<file path="config.mk">
export PLATFORM = ihp-sg13g2
export DESIGN_NAME = ps2_key_decoder
export DESIGN_NICKNAME = d
export VERILOG_FILES = /design/src/rtl/ps2_key_decoder.sv
export SDC_FILE = /design/constraint.sdc
export NUM_CORES = 1
export LEC_CHECK = 0
export BUFFER_PORTS_ARGS = -buffer_cell sg13g2_buf_2
export CAP_MARGIN = 25
export CORE_MARGIN = 20
export CORE_UTILIZATION = 55
export CTS_CLUSTER_DIAMETER = 80
export DETAILED_ROUTE_END_ITERATION = 7
export GPL_ROUTABILITY_DRIVEN = 0
export PLACE_DENSITY = 0.86
export SYNTH_ARGS = -nofsm -noshare
export SYNTH_HDL_FRONTEND = slang
export SYNTH_SLANG_ARGS = --single-unit
</file>
<file path="constraint.sdc">
create_clock -name clk -period 3.4 [get_ports clk]
set_input_delay 0.51 -clock clk [delete_from_list [all_inputs] [get_ports clk]]
set_output_delay 0.51 -clock clk [all_outputs]
set_load 0.1 [all_outputs]
</file>
<file path="src/rtl/ps2_key_decoder.sv">
// PS/2 set-2 receiver: deframes keyboard bytes and
// turns make/break sequences into key-held levels.
module ps2_key_decoder #(
  parameter logic [7:0] KEY1_CODE      = 8'h16,
  parameter logic [7:0] KEY2_CODE      = 8'h1E,
  parameter int         TIMEOUT_CYCLES = 10000
) (
  input  logic       clk,
  input  logic       iResetn,
  input  logic       iPS2Clk,
  input  logic       iPS2Dat,
  output logic       o1,
  output logic       o2,
  output logic [7:0] oScanCode,
  output logic       oScanValid,
  output logic       oFrameErr
);

  localparam int TW = $clog2(TIMEOUT_CYCLES + 1);

  typedef enum logic [1:0] {
    IDLE,
    DATA,
    PARITY,
    STOP
  } state_t;

  state_t state;
  state_t state_d;

  logic          clk_s1;
  logic          clk_s2;
  logic          clk_s3;
  logic          dat_s1;
  logic          dat_s2;
  logic          fall;
  logic          din;
  logic [2:0]    cnt;
  logic [7:0]    shift;
  logic          par;
  logic [TW-1:0] tcnt;
  logic          tout;
  logic          good;
  logic          bad;
  logic          brk;
  logic          ext;

  assign fall = clk_s3 & ~clk_s2;
  assign din  = dat_s2;

  // A stalled PS/2 clock must not hold a partial frame forever.
  assign tout = (state != IDLE) && !fall &&
                (tcnt == TW'(TIMEOUT_CYCLES - 1));

  // Two-flop synchronisers plus a third clock flop for edge detect.
  always_ff @(posedge clk or negedge iResetn) begin
    if (!iResetn) begin
      clk_s1 <= 1'b1;
      clk_s2 <= 1'b1;
      clk_s3 <= 1'b1;
      dat_s1 <= 1'b1;
      dat_s2 <= 1'b1;
    end else begin
      clk_s1 <= iPS2Clk;
      clk_s2 <= clk_s1;
      clk_s3 <= clk_s2;
      dat_s1 <= iPS2Dat;
      dat_s2 <= dat_s1;
    end
  end

  // Frame state register.
  always_ff @(posedge clk or negedge iResetn) begin
    if (!iResetn) state <= IDLE;
    else          state <= state_d;
  end

  // Next-state logic and frame good/bad verdicts.
  always_comb begin
    state_d = state;
    good    = 1'b0;
    bad     = 1'b0;
    unique case (state)
      IDLE: begin
        if (fall && !din) state_d = DATA;
      end
      DATA: begin
        if (fall && cnt == 3'd7) state_d = PARITY;
      end
      PARITY: begin
        if (fall) state_d = STOP;
      end
      STOP: begin
        if (fall) begin
          state_d = IDLE;
          if (din && (^{shift, par})) good = 1'b1;
          else                        bad  = 1'b1;
        end
      end
      default: state_d = IDLE;
    endcase
    if (tout) begin
      state_d = IDLE;
      bad     = 1'b1;
    end
  end

  // Inactivity counter, parked at zero while idle.
  always_ff @(posedge clk or negedge iResetn) begin
    if (!iResetn)            tcnt <= '0;
    else if (state_d == IDLE) tcnt <= '0;
    else if (fall)           tcnt <= '0;
    else                     tcnt <= tcnt + TW'(1);
  end

  // Bit counter, shift register and parity capture.
  always_ff @(posedge clk or negedge iResetn) begin
    if (!iResetn) begin
      cnt   <= '0;
      shift <= '0;
      par   <= 1'b0;
    end else if (fall) begin
      unique case (state)
        IDLE:    cnt <= '0;
        DATA: begin
          shift[cnt] <= din;
          cnt        <= cnt + 3'd1;
        end
        PARITY:  par <= din;
        default: ;
      endcase
    end
  end

  // Byte output, error pulse and make/break decoding.
  always_ff @(posedge clk or negedge iResetn) begin
    if (!iResetn) begin
      oScanCode  <= '0;
      oScanValid <= 1'b0;
      oFrameErr  <= 1'b0;
      o1         <= 1'b0;
      o2         <= 1'b0;
      brk        <= 1'b0;
      ext        <= 1'b0;
    end else begin
      oScanValid <= good;
      oFrameErr  <= bad;
      if (bad) begin
        brk <= 1'b0;
        ext <= 1'b0;
      end else if (good) begin
        oScanCode <= shift;
        if (shift == 8'hF0) begin
          brk <= 1'b1;
        end else if (shift == 8'hE0) begin
          ext <= 1'b1;
        end else begin
          brk <= 1'b0;
          ext <= 1'b0;
          if (!ext && shift == KEY1_CODE) o1 <= ~brk;
          if (!ext && shift == KEY2_CODE) o2 <= ~brk;
        end
      end
    end
  end

endmodule

</file>
* Word level (Yosys, flattened, before mapping)
Cells that the tools add are included.
** Word-level totals
- Output and inout port bits :: 12
- Input bits :: 4
- Word-level logic and storage cells :: 90
- Register bits :: 47
** Operators by class
- Mux-type cells :: 27
- Reduce and logical (&&, ||, !) cells :: 25
- Bitwise operators :: 6
- $lt $le $gt $ge :: 2
- Add/sub/neg operators :: 2
- Equal/unequal tests :: 11
** Operator list (count)
- 14-bit two-way mux :: 2
- 8-bit by 5-bit == test with 1-bit output (second input constant) :: 2
- 8-bit == test (second input constant) :: 2
- 1-bit two-way mux :: 16
- 14-bit by 1-bit adder with 14-bit output (second input constant) :: 1
- 14-bit == test (second input constant) :: 1
- 2-bit AND reduction :: 6
- 2-bit two-way mux :: 5
- 5-bit AND reduction :: 2
- 9-bit XOR reduction :: 1
- 8-bit bitwise mux :: 1
- 1-bit logical AND :: 8
- 2-bit case mux with 4 select lines :: 1
- 3-bit case mux with 2 select lines :: 1
- 2-bit nonzero test :: 3
- 1-bit NOT :: 5
- 2-bit == test (second input constant) :: 2
- 2-bit logical NOT :: 2
- 3-bit by 4-bit < comparator with 1-bit output (second input constant) :: 1
- 3-bit by 1-bit adder with 3-bit output (second input constant) :: 1
- 1-bit demux with 3-bit select :: 1
- 3-bit == test (second input constant) :: 1
- 3-bit by 1-bit >= comparator with 1-bit output (second input constant) :: 1
- 1-bit logical NOT :: 3
- other kinds (4) :: 4

* Longest topological paths before layout
Gate-level depths: netlist of the first run.
- Depth after elaboration :: 8
- Gate-level depth with buffers :: 7
- Depth with buffers taken out :: 6

* Worst setup path after synthesis of the first run
OpenSTA, ideal clock, no wires.
- Path kind :: flip-flop to flip-flop
- Start point :: register shift[6]
- End point :: register o1
- Arrival time :: 1.028 ns
- Period minus slack after synthesis :: 1.154 ns
- Setup time :: 0.126 ns
- Required time :: 3.274 ns
- Stages on the path, launching flop included :: 7
- Path slack :: 2.246 ns
- Path buffers :: 0
- Path through :: dfrbpq_1 xnor2_1 xnor2_1 xnor2_1 xor2_1 nor4_1 mux2_1
** On the way
- Word-level cells in the longest chain between the ends :: 8
- Elaborated cells on any way between the ends :: 17
- Those cells by class :: 3 x eq/ne; 7 x mux; 3 x bitwise; 4 x reduce/logical
** Ends and longest elaborated chain
- from (decl) :: line 39 : logic [7:0] shift;
- from (signal, indexed assignment) :: line 126 : shift[cnt] <= din;
- 9-bit XOR reduction :: line 96 : if (din && (^{shift, par})) good = 1'b1;
- 1-bit logical AND :: line 96
- 1-bit two-way mux :: line 96
- 1-bit two-way mux :: line 94 : if (fall) begin
- 1-bit two-way mux :: line 83 : unique case (state)
- 1-bit two-way mux :: line 102 : if (tout) begin
- 1-bit NOT (no line)
- 5-bit AND reduction (no line) *
- to (signal assigned) :: line 160 : if (!ext && shift == KEY1_CODE) o1 <= ~brk;
- to (decl) :: line 12 : output logic o1,
Every way passes the cells marked *; elsewhere a longest branch is shown, timed or not.
A chain may end at the register's enable or synchronous reset.

* Worst setup path after layout of the first run
- Start point :: register shift[1]
- End point :: register oScanCode[0]
** On the way
- Word-level cells in the longest chain between the ends :: 8
- Elaborated cells on any way between the ends :: 11
- Those cells by class :: 7 x mux; 1 x bitwise; 3 x reduce/logical
** Ends and longest elaborated chain
- 9-bit XOR reduction * :: line 96
- 1-bit logical AND * :: line 96
- 1-bit two-way mux :: line 96
- 1-bit two-way mux :: line 94
- 1-bit two-way mux :: line 83
- 1-bit two-way mux :: line 102
- 1-bit NOT (no line)
- 2-bit AND reduction (no line) *
- to (signal assigned) :: line 152 : oScanCode <= shift;
- to (decl) :: line 14 : output logic [7:0] oScanCode,
Marks and branches as above.

==> results.ini, run 1 <==
[power]
report.power.total_w=0.00160
p_per_area_nw_per_um2=386
ir_worst_vdd_mv=4.30
power_leakage_nw=173

[cts]
cts_tree=done
cts_sinks=47
worstSkewPairLatency_ns=0.22
holdBufCountCts=0
cts-htree-levels=3
path_clk_slew_ns=0.04
ctsResizeCount=0
numCtsBuffers=9
cts_setup_buffers=0
cts-root-buf=buf_4
max-clock-path-buffers=2

[routing]
vias_per_cell=6.07
wl_um=4790
drtIter0Drc=25
drc=0
final_antenna_net_count=0
drt-wirelength-per-cell_um=20.8
first_pass_iters=4
vias=1397

[floorplan]
rows=21
die_area_um2=15200
start_util=0.582
coreArea_um2=6590
taps=0
pin_count=16
die_y_um=123
die_width_um=123

[logic_synthesis]
synth_cell_type_count=23
synth-seq-area-share=0.601
syn_inst=199
yosysWarnings=1
syn_avg_cell_area_um2=19.3
synthesis.area_um2=3830
syn_nets=203
ys_ff_latch=47

[worst_setup_path]
cp_common_cell=xnor2_1
crit_start=shift[1]$_DFFE_PN0P_
crit_path_end_kind=flip-flop
path_buf_inv=1
worstPathMaxFanout=6
cp.arrival_ns=1.58
slowest_delay_ns=0.24
reg2reg_from=shift[1]$_DFFE_PN0P_
slowest_stage=dfrbpq_1
path_cells=xnor2_1, xnor2_1, xnor2_1, xnor2_1, nand3b_1, buf_1, mux2_1
worst-endpoint-required_ns=3.50
cp-start-kind=flip-flop
cp_top_family=XOR/XNOR gates
path_class=flip-flop to flip-flop

[timing]
setup_viol=0
finalCritPeriodShare=0.433
fin_worst_skew_ns=0.00219
post-route-min-period_ns=1.47
rsz0062_at_grt=false
fin_ws_ns=1.93
finalHoldViolations=0
tns_ns=0
worstMarginPinSlew_ns=0.258
max_slew_margin=0.897
slew_violations=0
max_clock_freq_mhz=679
drv_fanout=0

[place]
pre_cts_ws_ns=1.80
io_buffer_count=15
dp_hpwl_um=3680

[cells_and_area]
mostFrequentLayoutCells=dfrbpq_1 (47), nor2_1 (32), buf_2 (15)
syn2layout_area_growth_pct=8.05
layout.nets=235
insertedDiodeCount=0
drive_gt1_frac=0.113
mostFrequentLayoutCell=dfrbpq_1

[run]
drv_cap=0

[grt]
overflow=0
antenna_found_initial=0
grt_usage=0.0462
grt_max_degree=9
first_global_vias=1493
grt_pass1_wl_um=8290

[run_status]
outcome=complete, no violations

[min_path]
min_path_type=flip-flop to flip-flop
hp-start=dat_s1$_DFF_PN1_

[cell families (layout without fill, tap and decap cells)]
| group | count (synthesis) | in the layout | share of synthesized area |
|---|---|---|---|
| buffers and inverters | 15 | 46 | 0.0256 |
| multiplexers | 10 | 10 | 0.0473 |
| XOR/XNOR | 22 | 22 | 0.0833 |
| AO/OA/AOI/OAI | 22 | 22 | 0.0540 |
| AND/OR/NAND/NOR | 83 | 83 | 0.189 |
| flip-flops | 47 | 47 | 0.601 |
[power by group]
group / internal [W] / switching (W) / total (W)
Sequential: 0.000914 / 0.0000869 / 0.00100
Combinational: 0.000150 / 0.000243 / 0.000394
Clock: 0.0000980 / 0.000106 / 0.000205
[cell type report]
cell class | count | area, um^2
Timing Repair Buffer | 26 | 216
Sequential cell | 47 | 2300
Fill cell | 339 | 2450
Clock buffer | 9 | 131
Clock inverter | 1 | 5.44
Multi-Input combinational cell | 137 | 1430
Inverter | 10 | 54.4
[worst register-to-register path, stage delays in order (launching register included)]
cell	delay (ns)
dfrbpq_1	0.24
xnor2_1	0.12
xnor2_1	0.12
xnor2_1	0.16
xnor2_1	0.16
nand3b_1	0.21
buf_1	0.19
mux2_1	0.16
[layer usage]
metal   part of all wire  track usage  wire [um]  vias up
Metal1                 -            -          -      776
Metal2              0.54        0.114       2570      608
Metal3              0.45       0.0756       2150       13
Metal4             0.014            0         68        0
Metal5                 0            0          0        -
[cells in the mapped netlist]
| cell type | number | area (um^2) |
|---|---|---|
| dfrbpq_1 | 47 | 2300 |
| nor2_1 | 32 | 232 |
| a21oi_1 | 13 | 118 |
| xnor2_1 | 12 | 174 |
| inv_1 | 10 | 54.4 |
| mux2_1 | 10 | 181 |
| xor2_1 | 10 | 145 |
| nand2_1 | 8 | 58.1 |
| nor3_1 | 8 | 72.6 |
| nand3_1 | 7 | 63.5 |
| o21ai_1 | 7 | 63.5 |
| nand4_1 | 6 | 65.3 |
| nor4_1 | 6 | 65.3 |
| nand2b_1 | 5 | 45.4 |
| buf_1 | 4 | 29.0 |
| nor2b_1 | 3 | 27.2 |
| a21o_1 | 2 | 25.4 |
| and4_1 | 2 | 29.0 |
| nand3b_1 | 2 | 25.4 |
| or2_1 | 2 | 18.1 |
| buf_4 | 1 | 14.5 |
| nand2_2 | 1 | 10.9 |
| nor2b_2 | 1 | 12.7 |
[worst paths after layout]
path	to	slack [ns]	cells past startpoint
setup / recovery	oScanCode[0]$_DFFE_PN0P_	1.93	7
hold / removal	dat_s2$_DFF_PN1_	0.20	0
setup reg to reg	oScanCode[0]$_DFFE_PN0P_	1.93	7
hold reg to reg	dat_s2$_DFF_PN1_	0.20	0
max in group asynchronous	tcnt[13]$_DFF_PN0_	2.05	5
min in group asynchronous	oScanCode[0]$_DFFE_PN0P_	0.52	1
[stage by stage]
step	cell area, um^2	hold slack [ns]	std cells	util
6_report	4140	0.198	230	0.628
5_1_grt	4140	0.206	230	0.628
4_1_cts	4140	0.200	230	0.628
2_1_floorplan	3830	0.184	199	-
3_3_place_gp	4010	0.187	220	0.608
3_5_place_dp	4010	0.188	220	0.608
[registers in the layout (all words and copies together) (netlist names)]
signal      count
ext             1
brk             1
par             1
oFrameErr       1
o2              1
state           2
o1              1
shift           8
cnt             3
clk_s2          1
tcnt           14
oScanCode       8
oScanValid      1
clk_s1          1
dat_s2          1
dat_s1          1
clk_s3          1
No activity file was read; power rests on OpenSTA's default activity.
==> run 2: changes to the inputs <==
--- a/config.mk
+++ b/config.mk
@@ -8,7 +8,7 @@
 export BUFFER_PORTS_ARGS = -buffer_cell sg13g2_buf_2
 export CAP_MARGIN = 25
 export CORE_MARGIN = 20
-export CORE_UTILIZATION = 55
+export CORE_UTILIZATION = 53
 export CTS_CLUSTER_DIAMETER = 80
 export DETAILED_ROUTE_END_ITERATION = 7
 export GPL_ROUTABILITY_DRIVEN = 0
==> constraint.sdc (replaced) <==
create_clock -name clk -period 1.2 [get_ports clk]
set_input_delay 0.18 -clock clk [delete_from_list [all_inputs] [get_ports clk]]
set_output_delay 0.18 -clock clk [all_outputs]
set_load 0.1 [all_outputs]
==> results.ini, run 2 (same netlist as run 1, synthesis figures left out) <==
[min_path]
min_path_type=input port to flip-flop  ; was flip-flop to flip-flop

[cts]
holdBufCountCts=0  ; unchanged
cts_sinks=47  ; unchanged
cts-htree-levels=3  ; unchanged
max-clock-path-buffers=2  ; unchanged
worstSkewPairLatency_ns=0.23  ; was 0.22 ns
cts_tree=done  ; unchanged
cts-root-buf=buf_4  ; unchanged
path_clk_slew_ns=0.04  ; about the same
numCtsBuffers=9  ; unchanged

[worst_setup_path]
path_buf_inv=1  ; unchanged
cp-start-kind=flip-flop  ; unchanged
worst-endpoint-required_ns=1.31  ; was 3.50 ns
cp.arrival_ns=1.32  ; was 1.58 ns
cp_top_family=XOR/XNOR gates  ; unchanged
worstPathMaxFanout=8  ; was 6
path_class=flip-flop to flip-flop  ; unchanged
slowest_stage=dfrbpq_1  ; unchanged
cp_common_cell=xnor2_1  ; unchanged
slowest_delay_ns=0.19  ; was 0.24 ns
path_cells=xnor2_1, xnor2_1, xnor2_1, xnor2_1, nand3b_1, buf_4, mux2_1  ; was xnor2_1, xnor2_1, xnor2_1, xnor2_1, nand3b_1, buf_1, mux2_1
crit_path_end_kind=flip-flop  ; unchanged

[grt]
overflow=0  ; unchanged
grt_max_degree=9  ; unchanged
grt_pass1_wl_um=8860  ; was 8290 um
antenna_found_initial=0  ; unchanged
first_global_vias=1568  ; was 1493
grt_usage=0.0508  ; was 0.0462

[routing]
final_antenna_net_count=0  ; unchanged
wl_metal4_um=48  ; was 68 um
drc=0  ; unchanged
drt-wirelength-per-cell_um=20.7  ; was 20.8 um
wl_um=5440  ; was 4790 um
vias_per_cell=5.66  ; was 6.07
drtIter0Drc=42  ; was 25
vias=1489  ; was 1397
metal2Wirelength_um=3070  ; was 2570 um
wl_metal3_um=2320  ; was 2150 um
first_pass_iters=4  ; unchanged

[timing]
finalCritPeriodShare=1.02  ; was 0.433
tns_ns=-0.0345  ; was 0 ns
setup_viol=4  ; was 0
max_clock_freq_mhz=820  ; was 679 MHz
rsz0062_at_grt=true  ; was false
fin_worst_skew_ns=0.00593  ; was 0.00219 ns
worstMarginPinSlew_ns=0.282  ; was 0.258 ns
max_slew_margin=0.887  ; was 0.897
finalHoldViolations=0  ; unchanged
fin_ws_ns=-0.0199  ; was 1.93 ns
slew_violations=0  ; unchanged
whs_ns=0.0511  ; was 0.198 ns
drv_fanout=0  ; unchanged
post-route-min-period_ns=1.22  ; was 1.47 ns

[run_status]
outcome=finished with violations  ; was complete, no violations
violations=setup timing

[cells_and_area]
multi_input_area_um2=1520  ; was 1430 um^2
largest_register_ffs=14  ; unchanged
reg_top3=tcnt: 14 flops, oScanCode: 8 flops, shift: 8 flops  ; unchanged
mostFrequentLayoutCell=dfrbpq_1  ; unchanged
layout.nets=268  ; was 235
top_register=tcnt  ; unchanged
insertedDiodeCount=0  ; unchanged
ff_latch_area_um2=2300  ; about the same
mostFrequentLayoutCells=dfrbpq_1 (46), buf_1 (35), nor2_1 (31)  ; was dfrbpq_1 (47), nor2_1 (32), buf_2 (15)
syn2layout_area_growth_pct=17.3  ; was 8.05%
postLayoutCellArea_um2=4500  ; was 4140 um^2
drive_gt1_frac=0.183  ; was 0.113
n_fill_cell=304  ; was 339

[floorplan]
pin_count=16  ; unchanged
die_area_um2=15600  ; was 15200 um^2
coreArea_um2=6710  ; was 6590 um^2
rows=21  ; unchanged
die_y_um=125  ; was 123 um
taps=0  ; unchanged
start_util=0.572  ; was 0.582
die_width_um=125  ; was 123 um

[power]
power_leakage_nw=164  ; was 173 nW
ir_worst_vdd_mv=9.60  ; was 4.30 mV
p_per_area_nw_per_um2=1080  ; was 386 nW/um^2
report.power.total_w=0.00484  ; was 0.00160 W

[run]
drv_cap=0  ; unchanged

[place]
io_buffer_count=15  ; unchanged
dp_hpwl_um=4150  ; was 3680 um
placed_area_um2=4210  ; was 4010 um^2

[run 2: cell count changes in the layout (fill, tap and decap cells not counted), sizes merged]
cell / delta
buf: +33
[run 2: final timing paths]
| kind | cells after the start | end | start | slack (ns) |
|---|---|---|---|---|
| setup / recovery | 7 | oScanCode[2]$_DFFE_PN0P_ | shift[6]$_DFFE_PN0P_ | -0.02 |
| hold / removal | 2 | clk_s1$_DFF_PN1_ | iPS2Clk | 0.05 |
| setup reg to reg | 7 | oScanCode[2]$_DFFE_PN0P_ | shift[6]$_DFFE_PN0P_ | -0.02 |
| hold reg to reg | 0 | clk_s2$_DFF_PN1_ | clk_s1$_DFF_PN1_ | 0.20 |
| max in group asynchronous | 3 | oScanCode[7]$_DFFE_PN0P_ | iResetn | 0.62 |
| min in group asynchronous | 1 | cnt[2]$_DFFE_PN0P_ | iResetn | 0.15 |
[run 2: timing repair]
action                     4_1_cts  5_1_grt
pin swaps                        2       11
gates resized for setup          1       16
setup buffers                    3        5
setup endpoints to repair        9       28
[run 2: cell type report]
class	instances	area share
multi-input combinational	137	0.339
timing repair buffer	59	0.106
inverter	10	0.0121
clock buffer	9	0.0291
clock inverter	1	0.00121
sequential	47	0.513
[run 2: per-stage QoR]
stage           util  worst slack [ns]  cells
5_1_grt        0.670            -0.108    263
4_1_cts        0.652           -0.0214    259
6_report       0.670           -0.0199    263
3_3_place_gp   0.628            0.0288    246
3_5_place_dp   0.628           -0.0254    246
2_1_floorplan      -            0.0459    199
[run 2: routing by layer]
metal	vias to the layer above	track usage	share of wire
Metal4	0	0	0.0088
Metal3	8	0.0776	0.43
Metal5	-	0	0
Metal2	635	0.133	0.56
Metal1	846	-	-
[run 2: report_power, final]
| group | internal, W | switching [W] |
|---|---|---|
| sequential | 0.00259 | 0.000159 |
| clock | 0.000278 | 0.000309 |
| combinational | 0.000605 | 0.000896 |
| total | 0.00347 | 0.00136 |
==> run 3: changes to the inputs <==
--- a/config.mk
+++ b/config.mk
@@ -13,6 +13,7 @@
 export DETAILED_ROUTE_END_ITERATION = 7
 export GPL_ROUTABILITY_DRIVEN = 0
 export PLACE_DENSITY = 0.86
+export SETUP_SLACK_MARGIN = 0.2
 export SYNTH_ARGS = -nofsm -noshare
 export SYNTH_HDL_FRONTEND = slang
 export SYNTH_SLANG_ARGS = --single-unit
==> results.ini, run 3 (same netlist as run 1, synthesis figures left out) <==
[run_status]
outcome=complete, no violations  ; was finished with violations

[routing]
final_antenna_net_count=0  ; unchanged
drtIter0Drc=75  ; was 42
first_pass_iters=4  ; unchanged
vias=1558  ; was 1489
drt-wirelength-per-cell_um=23.1  ; was 20.7 um
vias_per_cell=5.69  ; was 5.66
drc=0  ; unchanged
wl_um=6320  ; was 5440 um

[place]
io_buffer_count=15  ; unchanged
placed_area_um2=4210  ; about the same
dp_hpwl_um=4130  ; was 4150 um

[timing]
worstMarginPinSlew_ns=0.221  ; was 0.282 ns
whs_ns=0.0503  ; was 0.0511 ns
fin_worst_skew_ns=0.00909  ; was 0.00593 ns
max_clock_freq_mhz=850  ; was 820 MHz
max_slew_margin=0.912  ; was 0.887
finalCritPeriodShare=0.981  ; was 1.02
post-route-min-period_ns=1.18  ; was 1.22 ns
slew_violations=0  ; unchanged
tns_ns=0  ; was -0.0345 ns
finalHoldViolations=0  ; unchanged
setup_viol=0  ; was 4
rsz0062_at_grt=true  ; unchanged
drv_fanout=0  ; unchanged

[grt]
antenna_found_initial=0  ; unchanged
grt_pass1_wl_um=9780  ; was 8860 um
grt_usage=0.0553  ; was 0.0508
grt_max_degree=9  ; unchanged
overflow=0  ; unchanged
first_global_vias=1619  ; was 1568

[cells_and_area]
insertedDiodeCount=0  ; unchanged
layout.nets=273  ; was 268
top_register=tcnt  ; unchanged
syn2layout_area_growth_pct=25.1  ; was 17.3%
fin_util=0.715  ; was 0.670
mostFrequentLayoutCells=dfrbpq_1 (36), buf_1 (35), buf_2 (29)  ; was dfrbpq_1 (46), buf_1 (35), nor2_1 (31)
mostFrequentLayoutCell=dfrbpq_1  ; unchanged
reg_top3=tcnt: 14 flops, oScanCode: 8 flops, shift: 8 flops  ; unchanged
largest_register_ffs=14  ; unchanged
drive_gt1_frac=0.336  ; was 0.183
postLayoutCellArea_um2=4800  ; was 4500 um^2

[cts]
holdBufCountCts=0  ; unchanged
cts_sinks=47  ; unchanged
cts-root-buf=buf_4  ; unchanged
cts-htree-levels=3  ; unchanged
numCtsBuffers=9  ; unchanged
cts_tree=done  ; unchanged
worstSkewPairLatency_ns=0.23  ; about the same
path_clk_slew_ns=0.05  ; was 0.04 ns
max-clock-path-buffers=2  ; unchanged

[worst_setup_path]
cp_common_cell=xnor2_1  ; unchanged
path_cells=xnor2_1, xnor2_1, xnor2_1, xnor2_1, nand3b_1, buf_2, mux2_1  ; was xnor2_1, xnor2_1, xnor2_1, xnor2_1, nand3b_1, buf_4, mux2_1
worst-endpoint-required_ns=1.31  ; about the same
path_class=flip-flop to flip-flop  ; unchanged
cp.arrival_ns=1.29  ; was 1.32 ns
slowest_stage=dfrbpq_2  ; was dfrbpq_1
cp-start-kind=flip-flop  ; unchanged
crit_path_end_kind=flip-flop  ; unchanged
slowest_delay_ns=0.20  ; was 0.19 ns
worstPathMaxFanout=6  ; was 8

[floorplan]
coreArea_um2=6710  ; unchanged
taps=0  ; unchanged
die_width_um=125  ; unchanged
die_y_um=125  ; unchanged
rows=21  ; unchanged
die_area_um2=15600  ; unchanged
pin_count=16  ; unchanged
start_util=0.572  ; unchanged

[power]
clockPowerShare=0.133  ; was 0.121
power_leakage_nw=152  ; was 164 nW
p_seq_frac=0.552  ; was 0.568
ir_worst_vdd_mv=4.24  ; was 9.60 mV
p_int_w=0.00362  ; was 0.00347 W
power.share.combinational=0.316  ; was 0.310
netSwitchingFraction=0.287  ; was 0.282
report.power.total_w=0.00508  ; was 0.00484 W
p_per_area_nw_per_um2=1060  ; was 1080 nW/um^2
switching_power_w=0.00146  ; was 0.00136 W

[min_path]
min_path_type=input port to flip-flop  ; unchanged

[run]
drv_cap=0  ; unchanged

-- run 3: cell count changes in the layout (fill, tap and decap cells not counted), sizes merged --
cell and delta:
buf +11
-- run 3: metrics by stage --
step                setup slack [ns]  cells
global placement              0.0314    240
detailed placement          -0.00919    240
finish                        0.0233    274
CTS                         0.000313    270
global route                 -0.0455    274
floorplan                     0.0773    199
-- run 3: per-layer routing --
metal / wire length (um) / vias to the layer above / global-route usage / share of wire
Metal5: 0 / - / 0 / 0
Metal2: 3610 / 669 / 0.144 / 0.57
Metal4: 212 / 0 / 0 / 0.034
Metal1: - / 857 / - / -
Metal3: 2500 / 32 / 0.0846 / 0.40
-- run 3: layout make-up --
class	instances	area (um^2)
inverters	10	54.4
flip-flops and latches	47	2320
fillers	284	1910
clock buffers	15	174
repair buffers	64	606
clock inverters	1	5.44
multi-input cells	137	1630
-- run 3: path summary, 6_finish.rpt --
path	depth (start not counted)	slack (ns)	startpoint	endpoint
worst max-delay path	7	0.02	shift[5]$_DFFE_PN0P_	oScanCode[6]$_DFFE_PN0P_
worst min-delay path	2	0.05	iPS2Dat	dat_s1$_DFF_PN1_
worst max register to register	7	0.02	shift[5]$_DFFE_PN0P_	oScanCode[6]$_DFFE_PN0P_
worst min register to register	0	0.20	clk_s1$_DFF_PN1_	clk_s2$_DFF_PN1_
max in group asynchronous	3	0.61	iResetn	shift[6]$_DFFE_PN0P_
min in group asynchronous	1	0.18	iResetn	dat_s1$_DFF_PN1_
-- run 3: timing repair --
item	4_1_cts	5_1_grt
pin swaps	23	16
setup buffers	14	4
gates resized for setup	33	16
setup endpoints to repair	35	37
-- run 3: power groups by stage --
stage	logic, W	clock network, W	registers [W]
6_report	0.00161	0.000674	0.00280
3_3_place_gp	0.00130	0	0.00281
4_1_cts	0.00156	0.000696	0.00280
2_1_floorplan	0.000720	0	0.00303
5_1_grt	0.00176	0.000745	0.00283
3_5_place_dp	0.00133	0	0.00283
-- run 3: worst max-delay path, delay by kind of cell (launching register included) --
kind	cells	cell delay, ns
flops	1	0.20
xor+xnor	4	0.47
mux	1	0.14
buf+inv	1	0.14
simple gates	1	0.12
